**config.mk**
```make
export PLATFORM = ihp-sg13g2
export DESIGN_NAME = dec2bin_acc
export DESIGN_NICKNAME = d
export VERILOG_FILES = /design/src/rtl/dec2bin_pkg.sv /design/src/rtl/dec2bin_acc_mul10_add.sv /design/src/rtl/dec2bin_acc.sv
export SDC_FILE = /design/constraint.sdc
export NUM_CORES = 1
export LEC_CHECK = 0
export BUFFER_PORTS_ARGS = -buffer_cell sg13g2_buf_2
export CAP_MARGIN = 20
export CORE_MARGIN = 20
export CORE_UTILIZATION = 39
export CTS_CLUSTER_SIZE = 8
export DETAILED_ROUTE_END_ITERATION = 7
export MAX_ROUTING_LAYER = Metal4
export SETUP_SLACK_MARGIN = 0.05
export SLEW_MARGIN = 20
export SYNTH_ARGS = -nofsm -noshare
export SYNTH_HDL_FRONTEND = slang
export SYNTH_SLANG_ARGS = --single-unit
```
**constraint.sdc**
```tcl
create_clock -name clk -period 2.5 [get_ports clk]
set_clock_uncertainty 0.15 [all_clocks]
set_input_delay 0.25 -clock clk [delete_from_list [all_inputs] [get_ports clk]]
set_output_delay 0.25 -clock clk [all_outputs]
set_load 0.05 [all_outputs]
```
**src/rtl/dec2bin_pkg.sv**
```systemverilog
// dec2bin_pkg
// Shared definitions for the BCD-digit to binary accumulator:
//   state_e   - controller states (ACCUM collects digits, OUT presents result)
//   DIGIT_W   - width of one BCD digit
//   MAX_DIGIT - largest legal decimal digit
package dec2bin_pkg;

   typedef enum logic {
      ACCUM = 1'b0,
      OUT   = 1'b1
   } state_e;

   localparam int                  DIGIT_W   = 4;
   localparam logic [DIGIT_W-1:0]  MAX_DIGIT = 4'd9;

endpackage

```
**src/rtl/dec2bin_acc_mul10_add.sv**
```systemverilog
// mul10_add
// Purely combinational acc*10 + d, built from two shifts and an add.
// The result is W+4 bits wide so that the largest case
// ((2^W-1)*10 + 15 < 16*2^W) never loses bits; the caller inspects the
// top four bits to detect overflow.
// Ports:
//   acc - current W-bit accumulator
//   d   - BCD digit
//   sum - (acc<<3) + (acc<<1) + d, W+4 bits
module mul10_add
   import dec2bin_pkg::*;
#(
   parameter int W = 16
) (
   input  logic [W-1:0]       acc,
   input  logic [DIGIT_W-1:0] d,
   output logic [W+3:0]       sum
);

   logic [W+3:0] acc_x;

   assign acc_x = {4'b0000, acc};
   assign sum   = (acc_x << 3) + (acc_x << 1) + {{W{1'b0}}, d};

endmodule

```
**src/rtl/dec2bin_acc.sv**
```systemverilog
// dec2bin_acc
// Converts a stream of BCD digits (most significant first) into a W-bit
// binary value. Digits are accepted in ACCUM; the digit flagged last moves
// the block to OUT, where bin/err/ovf are held with bin_valid until the
// consumer takes them.
// Ports:
//   clk, rst_n               - clock, asynchronous active-low reset
//   digit, digit_valid,
//   digit_last, digit_ready  - digit input handshake
//   bin, err, ovf,
//   bin_valid, bin_ready     - result output handshake
// Build option: DEC2BIN_SAT_EN - saturate the accumulator at 2^W-1 on
// overflow instead of wrapping modulo 2^W.
module dec2bin_acc
   import dec2bin_pkg::*;
#(
   parameter int W = 16
) (
   input  logic               clk,
   input  logic               rst_n,
   input  logic [DIGIT_W-1:0] digit,
   input  logic               digit_valid,
   input  logic               digit_last,
   output logic               digit_ready,
   output logic [W-1:0]       bin,
   output logic               bin_valid,
   input  logic               bin_ready,
   output logic               err,
   output logic               ovf
);

   state_e         state_q, state_d;
   logic [W-1:0]   acc_q, acc_d;
   logic           err_q, err_d;
   logic           ovf_q, ovf_d;
   logic [W+3:0]   sum;

   mul10_add #(.W(W)) u_mul10_add (
      .acc (acc_q),
      .d   (digit),
      .sum (sum)
   );

   always_comb begin
      state_d = state_q;
      acc_d   = acc_q;
      err_d   = err_q;
      ovf_d   = ovf_q;
      case (state_q)
         ACCUM: begin
            if (digit_valid) begin
               if (digit > MAX_DIGIT) begin
                  // Bad digit: remember it, but leave the value alone.
                  err_d = 1'b1;
               end else if (sum[W+3:W] != 4'd0) begin
                  ovf_d = 1'b1;
`ifdef DEC2BIN_SAT_EN
                  // Once pinned at max, every later digit overflows again,
                  // so the value stays pinned for the rest of the number.
                  acc_d = {W{1'b1}};
`else
                  acc_d = sum[W-1:0];
`endif
               end else begin
                  acc_d = sum[W-1:0];
               end
               if (digit_last) state_d = OUT;
            end
         end
         OUT: begin
            if (bin_ready) begin
               state_d = ACCUM;
               acc_d   = '0;
               err_d   = 1'b0;
               ovf_d   = 1'b0;
            end
         end
         default: state_d = ACCUM;
      endcase
   end

   always_ff @(posedge clk or negedge rst_n) begin
      if (!rst_n) begin
         state_q <= ACCUM;
         acc_q   <= '0;
         err_q   <= 1'b0;
         ovf_q   <= 1'b0;
      end else begin
         state_q <= state_d;
         acc_q   <= acc_d;
         err_q   <= err_d;
         ovf_q   <= ovf_d;
      end
   end

   assign digit_ready = (state_q == ACCUM);
   assign bin_valid   = (state_q == OUT);
   assign bin         = acc_q;
   assign err         = err_q;
   assign ovf         = ovf_q;

endmodule

```
==> impl_metrics.toml, run 1 <==
[clock_tree]
clock_sinks = 19
numCtsBuffers = 5
post-cts-setup-buffers = 0
clk_latency_ns = 0.19
cts_tree = "built"
holdBufCountCts = 0
path_clk_slew_ns = 0.04
clockBufferDepth = 2
post_cts_resized = 0
cts_root_buf = "buf_4"
cts_max_level = 2

[detailed_routing]
wl_per_cell_microns = 22.4
via_per_inst = 6.30
vias = 2621
drc = 0
first_pass_iters = 4
ant_nets = 0
first_iter_violations = 140
wirelength_mm = 9.32

[global_route]
antenna_found_initial = 0
grt-busiest-layer = "Metal2"
grt_usage_pct = 8.41
grt_util_metal4_pct = 0
grt_pass1_wl_mm = 15.4
grt_max_degree = 9
metal3_usage_pct = 9.93
grt_remaining_overflow = 0
grt_pass1_vias = 2650
use_metal2_pct = 14.8

[critical_path]
endpoint_kind = "register"
crit_type = "reg2reg"
critical_path_required_ns = 2.42
critPathMaxFanout = 8
worstSetupStartpointType = "register"
crit_arrival_ns = 2.17

[logic_synthesis]
synth_area_sq_um = 4390
synth-seq-cells = 19
ys_types = 31
syn-num-nets = 378
syn_area_per_cell_sq_um = 11.9
synth_warnings = 1
seq_area_frac_synth_pct = 21.2
syn_inst = 369

[power]
ir_worst_vdd_uv = 5100
fin_total_pwr_mw = 2.13
powerDensity_nw_per_um2 = 447
p_leak_nw = 386

[final_layout]
final_util_pct = 44.2
nets = 426
layoutNonFillerInstCount = 416
drive_gt1_share_pct = 9.13
final_cell_area_sq_um = 4770
syn_to_final_growth_pct = 8.60
antenna_cells = 0

[die]
dieArea_sq_um = 21300
ios = 29
die_w_microns = 146
tap_cells = 0
dieHeight_microns = 146
core_sq_um = 10800
rows = 27
initial_utilization_pct = 40.7

[sta]
fin_crit_sh_pct = 89.9
min_period_ns = 2.25
drv_fanout = 0
worstMarginPinSlew_ns = 0.377
slew_headroom_pct = 85.0
fin_tns_setup_ns = 0
maxSlewViolCount = 0
rsz0062_at_grt = "no"
setup_viol = 0
max_freq_ghz = 0.445
hold_viol = 0

[place]
placedCellCount = 410
gp_congestion = 0.628
io_buffers = 28
placed_area_sq_um = 4690
place_hpwl_mm = 7.44

[flow_run]
drv_cap = 0

[hold_path]
min_path_type = "in2reg"

[status]
outcome = "complete, no violations"
## cell usage in the layout (no fill, tap or decap), drive strengths merged
cell type	n
buf	80
a21oi	26
nand3	33
a221oi	10
nand2b	11
and2	8
a22oi	8
xnor2	30
a21o	6
nor3	10
o21ai	60
nand3b	3
nand4	1
or3	6
and3	6
inv	15
nand2	29
or4	1
nor2	25
mux2	4
or2	7
xor2	13
and4	1
dfrbpq	19
nor2b	4
## area by class of cell
class / instances / area (sq um)
fill: 717 / 6010
multi-input combinational: 302 / 3080
sequential: 19 / 931
timing repair buffer: 75 / 599
inverter: 14 / 78.0
clock buffer: 5 / 72.6
clock inverter: 1 / 5.44
## worst max-delay path: stages (launching register included)
cell,delay [ns]
dfrbpq_1,0.28
buf_1,0.19
buf_2,0.15
nand3_1,0.10
o21ai_1,0.07
nand3_1,0.10
a221oi_1,0.35
o21ai_1,0.14
and3_1,0.12
a221oi_1,0.19
or3_1,0.13
nand4_1,0.11
nand3_1,0.06
## state kept, by name, summed over array words and instances (netlist names)
signal	flops
bin_valid	1
bin	16
ovf	1
err	1
## metrics by stage
step | hold slack, ns | setup WS [ns]
2_1_floorplan | 0.174 | 0.423
3_3_place_gp | 0.134 | 0.358
3_5_place_dp | 0.136 | 0.279
4_1_cts | 0.0489 | 0.299
5_1_grt | 0.0525 | 0.0560
6_report | 0.0616 | 0.252
## cells in the mapped netlist, drive strengths merged
master  number  area (sq um)
o21ai       60           544
xnor2       30           435
dfrbpq      19           931
nor2        25           181
xor2        13           189
inv         14          78.0
a21oi       26           236
and4         1          14.5
nor2b        4          36.3
a22oi        8          86.8
and2         8          72.6
nand2       29           214
or4          1          14.5
and3         6          76.2
a221oi      10           145
buf         34           299
nand3       33           299
nand4        1          10.9
or3          6          76.2
or2          7          63.5
nor3        10          98.0
nand2b      11          99.8
a21o         6          76.2
mux2         4          72.6
nand3b       3          38.1
## power breakdown
group	internal, mW	total, mW	switching, mW
Sequential	0.545	0.630	0.0853
Clock	0.0749	0.153	0.0778
Combinational	0.508	1.35	0.837
Total	1.13	2.13	1.00
## final timing paths
kind / start / endpoint / slack, ns / depth (start not counted)
worst max-delay path: bin[4] / ovf / 0.25 / 12
worst min-delay path: bin_ready / bin_valid / 0.06 / 2
worst max register to register: bin[4] / ovf / 0.25 / 12
worst min register to register: bin[13] / bin[13] / 0.14 / 2
max in group asynchronous: rst_n / bin[3] / 1.75 / 2
min in group asynchronous: rst_n / bin[15] / 0.14 / 1
## layer usage
layer / routed length [microns] / vias to the layer above
Metal2: 4800 / 1199
Metal4: 165 / 0
Metal5: 0 / -
Metal1: - / 1389
Metal3: 4350 / 33
## cells by family (layout without fill, tap and decap cells)
family | after synthesis | after routing | synth area share, %
DFF | 19 | 19 | 21.2
and+or+nand+nor | 145 | 145 | 29.5
muxes | 4 | 4 | 1.65
buffers and inverters | 48 | 95 | 8.60
AOI/OAI and AO/OA | 110 | 110 | 24.8
xor gates and xnor gates | 43 | 43 | 14.2
(Power assumes the default switching activity.)
==> run 2, diff against run 1 <==
--- a/config.mk
+++ b/config.mk
@@ -5,12 +5,12 @@
 export SDC_FILE = /design/constraint.sdc
 export NUM_CORES = 1
 export LEC_CHECK = 0
-export BUFFER_PORTS_ARGS = -buffer_cell sg13g2_buf_2
 export CAP_MARGIN = 20
 export CORE_MARGIN = 20
 export CORE_UTILIZATION = 39
 export CTS_CLUSTER_SIZE = 8
 export DETAILED_ROUTE_END_ITERATION = 7
+export DONT_BUFFER_PORTS = 1
 export MAX_ROUTING_LAYER = Metal4
 export SETUP_SLACK_MARGIN = 0.05
 export SLEW_MARGIN = 20
==> constraint.sdc (replaced) <==
create_clock -name clk -period 2.8 [get_ports clk]
set_clock_uncertainty 0.15 [all_clocks]
set_input_delay 0.28 -clock clk [delete_from_list [all_inputs] [get_ports clk]]
set_output_delay 0.28 -clock clk [all_outputs]
set_load 0.05 [all_outputs]
==> run 2 against run 1 <==
Effect of this change: wire length down 2.3%; core utilization decreased by 2.4 points; setup slack better by 0.15 ns; design area is 5.3% lower; flip-flop and latch count unchanged; total power shrank 14%; die area unchanged; highest routed layer unchanged; critical path type unchanged; critical endpoint is now bin[14].
==> impl_metrics.toml, run 2 (synthesis gave the netlist of run 1 again) <==
[global_route]
grt_max_degree = 20
grt_pass1_vias = 2546
grt_pass1_wl_mm = 15.0
antenna_found_initial = 0
grt_remaining_overflow = 0
grt_usage_pct = 8.15

[place]
place_hpwl_mm = 7.25
placed_area_sq_um = 4430
io_buffers = 0
preCtsSetupSlack_ns = 0.411
placedCellCount = 382
gp_congestion = 0.641

[power]
p_leak_nw = 403
powerDensity_nw_per_um2 = 408
ir_worst_vdd_uv = 4470
fin_total_pwr_mw = 1.84

[critical_path]
crit_arrival_ns = 2.31
worstSetupStartpointType = "register"
rr_endpoint = "bin[14]"
endpoint_kind = "register"
r2r_cells = 10
slowest_stage = "dfrbpq_1"
r2r_slack_ns = 0.40
cp_slowest_stage_delay_ns = 0.39
crit_buf_inv = 0
r2r-start = "bin[2]"
crit_type = "reg2reg"
critical_path_required_ns = 2.72
crit_chain = "xnor2_1 > o21ai_1 > a221oi_1 > and4_1 > a221oi_1 > a22oi_1 > nand2_2 > a221oi_1 > xor2_1 > o21ai_1"
crit_family = "compound AO/OA/AOI/OAI gates"
worst_path_most_repeated_cell = "a221oi_1"
critPathMaxFanout = 7

[clock_tree]
post-cts-setup-buffers = 0
holdBufCountCts = 0
path_clk_slew_ns = 0.04
cts_tree = "built"
clockBufferDepth = 2
cts_max_level = 2
clock_sinks = 19
clk_latency_ns = 0.19
cts_root_buf = "buf_4"
numCtsBuffers = 5
post_cts_resized = 0

[sta]
min_period_ns = 2.40
whs_ns = 0.0232
worstMarginPinSlew_ns = 0.365
setup_viol = 0
timing.final.ws_setup_ns = 0.404
fin_crit_sh_pct = 85.6
drv_fanout = 0
hold_viol = 0
max_freq_ghz = 0.417
rsz0062_at_grt = "no"
fin_tns_setup_ns = 0
maxSlewViolCount = 0
slew_headroom_pct = 85.4

[die]
dieHeight_microns = 146
dieArea_sq_um = 21300
rows = 27
die_w_microns = 146
tap_cells = 0
ios = 29
initial_utilization_pct = 40.7
core_sq_um = 10800

[final_layout]
nets = 398
syn_to_final_growth_pct = 2.81
final_common_cell = "o21ai_1"
mostFrequentLayoutCells = "60 x o21ai_1, 45 x buf_1, 33 x nand3_1"
multiInputGateArea_sq_um = 3080
drive_gt1_share_pct = 2.58
largest_reg_flops = 16
final_util_pct = 41.9
antenna_cells = 0
register_area_sq_um = 931
n_fill_cell = 696
final_cell_area_sq_um = 4510
layoutNonFillerInstCount = 388

[detailed_routing]
wl_per_cell_microns = 23.5
drc = 0
vias = 2588
ant_nets = 0
wirelength_mm = 9.11
via_per_inst = 6.67
first_iter_violations = 201
first_pass_iters = 5

[hold_path]
holdPathStages = 1
min_to = "bin_valid"
min_path_type = "in2reg"
hp-start = "bin_ready"

[flow_run]
drv_cap = 0

[status]
outcome = "complete, no violations"
-- run 2: changes by cell type in the layout (fill, tap and decap cells not counted) --
cell / previous run / this run
buf_2: 30 / 2
-- run 2: area by class of cell --
type                       count  area share, %
multi-input combinational    302           68.3
timing repair buffer          47           7.64
clock inverter                 1          0.121
sequential                    19           20.6
clock buffer                   5           1.61
inverter                      14           1.73
-- run 2: worst max path at each step --
stage               cells after the start    from  slack [ns]       to
CTS                                    10  bin[2]        0.39  bin[14]
finish                                 10  bin[2]        0.40  bin[14]
global placement                       10  bin[2]        0.55      ovf
floorplan                              11  bin[2]        0.72      ovf
detailed placement                     10  bin[2]        0.41      ovf
global route                           10  bin[2]        0.19  bin[14]
-- run 2: worst reg2reg max path, delay by kind of cell, from the launching register on --
family           cells  stage delay (ns)
AND/OR/NAND/NOR      2             0.29
AO/OA/AOI/OAI        6             0.91
flip-flops           1             0.39
XOR/XNOR             2             0.53
-- run 2: report_power, final --
part	switching (mW)	internal, mW	total (mW)
clock network	0.0670	0.0668	0.134
registers	0.156	0.487	0.643
logic	0.647	0.415	1.06
-- run 2: per-layer routing --
metal | up-vias | wire length (microns) | track usage (%)
Metal1 | 1330 | - | -
Metal2 | 1194 | 4690 | 14.4
Metal3 | 64 | 4180 | 9.62
Metal4 | 0 | 245 | 0
Metal5 | - | 0 | -
==> run 3, diff against run 2 <==
--- a/config.mk
+++ b/config.mk
@@ -16,4 +16,5 @@
 export SLEW_MARGIN = 20
 export SYNTH_ARGS = -nofsm -noshare
 export SYNTH_HDL_FRONTEND = slang
+export SYNTH_HIERARCHICAL = 1
 export SYNTH_SLANG_ARGS = --single-unit
==> run 3 against run 2 <==
Effect of this change: total power grew 11%; largest cell class unchanged; sequential share of layout area shrank 0.92 points; cell count grew 5.4%; critical path type unchanged; core utilization grew 1.5 points.
==> impl_metrics.toml, run 3 <==
[critical_path]
worstSetupStartpointType = "register"
critPathMaxFanout = 8
crit_type = "reg2reg"
crit_family = "simple AND/OR/NAND/NOR gates"
endpoint_kind = "register"
cp_slowest_stage_delay_ns = 0.24
slowest_stage = "or4_1"
crit_arrival_ns = 2.55
crit_chain = "buf_4 > a21o_1 > and4_2 > nor3_1 > o21ai_1 > o21ai_1 > a221oi_1 > buf_2 > nand2b_1 > a21o_1 > nand3_1 > and3_2 > a221oi_1 > nand4_1 > or4_1 > nand3_1 > a22oi_1"
critical_path_required_ns = 2.70
crit_buf_inv = 2

[clock_tree]
cts_root_buf = "buf_4"
clk_latency_ns = 0.18
numCtsBuffers = 5
holdBufCountCts = 0
cts_max_level = 2
clockBufferDepth = 2
cts_tree = "built"
clock_sinks = 19
path_clk_slew_ns = 0.04

[detailed_routing]
ant_nets = 0
dr_wl_metal4_microns = 267
first_pass_iters = 4
first_iter_violations = 158
wl_per_cell_microns = 23.4
wirelength_mm = 9.56
via_per_inst = 6.65
drc = 0
metal3_length_mm = 4.26
vias = 2720
wl_metal2_mm = 5.03

[place]
io_buffers = 0
placedCellCount = 396
preCtsSetupSlack_ns = 0.0495
gp_congestion = 0.653
place_hpwl_mm = 7.61

[logic_synthesis]
yosys.area_share.simple_pct = 30.5
syn-num-nets = 383
yosysTopAreaCell = "dfrbpq_1"
ys.flop_type = "dfrbpq_1"
synth_xor_area_share_pct = 11.5
synth_top_area_share_pct = 20.6
synth_area_sq_um = 4530
synth_comb_area_leader = "simple AND/OR/NAND/NOR gates"
syn_area_per_cell_sq_um = 12.1
synth_warnings = 4
syn_inst = 374
synth.area.top_cells = "dfrbpq_1 21%, o21ai_1 9.4%, xnor2_1 8.3%"
synth-seq-cells = 19
seq_area_frac_synth_pct = 20.6
ys_types = 32
synth_mux_area_share_pct = 0.401
synth_most_common_cell = "o21ai_1"
synth-compound-area-share_pct = 26.7
synthTopCellsByCount = "47 x o21ai_1, 36 x nand2_1, 28 x a21o_1, 28 x nor2_1, 26 x xnor2_1"

[hold_path]
min_path_type = "in2reg"

[power]
p_leak_nw = 408
intPower_mw = 1.06
switching_share_pct = 48.1
p_seq_share_pct = 30.6
p_sw_mw = 0.985
fin_total_pwr_mw = 2.05
combPwrFrac_pct = 63.2
ir_worst_vdd_uv = 5040
clkPwrFrac_pct = 6.2
powerDensity_nw_per_um2 = 430

[sta]
hold_viol = 0
slew_headroom_pct = 85.5
rsz0062_at_grt = "yes"
setup_viol = 0
timing.final.ws_setup_ns = 0.147
maxSlewViolCount = 0
worstMarginPinSlew_ns = 0.364
max_freq_ghz = 0.377
fin_crit_sh_pct = 94.7
drv_fanout = 0
min_period_ns = 2.65
whs_ns = 0.0205

[die]
dieHeight_microns = 148
dieArea_sq_um = 21800
ios = 29
core_sq_um = 11000
die_w_microns = 148
rows = 27
initial_utilization_pct = 41.3
tap_cells = 0

[final_layout]
syn_to_final_growth_pct = 5.17
layoutNonFillerInstCount = 409
mostFrequentLayoutCells = "49 x buf_1, 47 x o21ai_1, 35 x nand2_1"
largest_reg_flops = 16
drive_gt1_share_pct = 7.58
antenna_cells = 0
nets = 419
final_common_cell = "buf_1"

[global_route]
grt_usage_pct = 8.30
grt_pass1_vias = 2647
grt_remaining_overflow = 0
antenna_found_initial = 0
grt_pass1_wl_mm = 15.7
grt_max_degree = 20

[flow_run]
drv_cap = 0

[status]
outcome = "complete, no violations"
[run 3: cell count changes after synthesis, moves of 4 or more]
| cell | previous run | this run |
|---|---|---|
| inv_1 | 13 | 20 |
| nand4_1 | 1 | 8 |
| xnor2_1 | 30 | 26 |
| and3_1 | 6 | 17 |
| nand3_1 | 33 | 14 |
| a21o_1 | 6 | 28 |
| nand2_1 | 28 | 36 |
| o21ai_1 | 60 | 47 |
| buf_1 | 22 | 14 |
| or3_1 | 6 | 2 |
[run 3: layout make-up]
cell class | instances | area, sq um
timing repair buffer | 61 | 481
clock inverter | 1 | 5.44
inverter | 20 | 109
sequential | 19 | 938
clock buffer | 5 | 72.6
fill | 696 | 6210
multi-input combinational | 303 | 3160
[run 3: timing repair]
action	4_1_cts	5_1_grt
endpoints found under the hold margin	0	0
pin swaps	1	14
resized for setup	0	19
endpoints found under the setup margin	1	1
setup buffers	0	7
[run 3: final timing paths]
check                            end  startpoint  slack [ns]  depth (start not counted)
setup / recovery                 ovf      bin[1]        0.15                         17
hold / removal             bin_valid   bin_ready        0.02                          1
setup reg to reg                 ovf      bin[1]        0.15                         17
hold reg to reg              bin[12]     bin[12]        0.21                          1
max in group asynchronous    bin[15]       rst_n        2.44                          0
min in group asynchronous        err       rst_n        0.04                          0
[run 3: stage by stage]
stage	utilization, %	cell area, sq um	TNS, ns
after floorplan	-	4530	0
after global placement	41.7	4570	0
after detailed placement	41.7	4570	0
after CTS	42.4	4650	0
after global routing	43.4	4760	-0.0266
final	43.4	4760	0
[run 3: power groups by stage]
stage                     combinational [mW]  sequential (mW)  clock, mW
after detailed placement                1.26            0.627          0
final                                   1.30            0.626      0.127
after floorplan                        0.911            0.706          0
after CTS                               1.27            0.622      0.129
after global routing                    1.43            0.640      0.140
after global placement                  1.25            0.624          0
[run 3: logic make-up after synthesis]
group                  Yosys count
AO/OA/AOI/OAI                  115
XOR/XNOR                        36
buffers and inverters           52
flip-flops                      19
multiplexers                     1
AND/OR/NAND/NOR                151
[run 3: worst reg2reg max path: stages (launching register included)]
cell      delay [ns]
dfrbpq_2        0.23
buf_4           0.13
a21o_1          0.09
and4_2          0.21
nor3_1          0.05
o21ai_1         0.17
o21ai_1         0.13
a221oi_1        0.16
buf_2           0.12
nand2b_1        0.07
a21o_1          0.14
nand3_1         0.09
and3_2          0.15
a221oi_1        0.15
nand4_1         0.12
or4_1           0.24
nand3_1         0.06
a22oi_1         0.06
[run 3: per-layer routing]
| metal | track usage (%) | vias up | share of wire (%) |
|---|---|---|---|
| Metal1 | - | 1390 | - |
| Metal2 | 14.9 | 1283 | 53 |
| Metal3 | 9.60 | 47 | 45 |
| Metal4 | 0 | 0 | 2.8 |
| Metal5 | - | - | 0 |
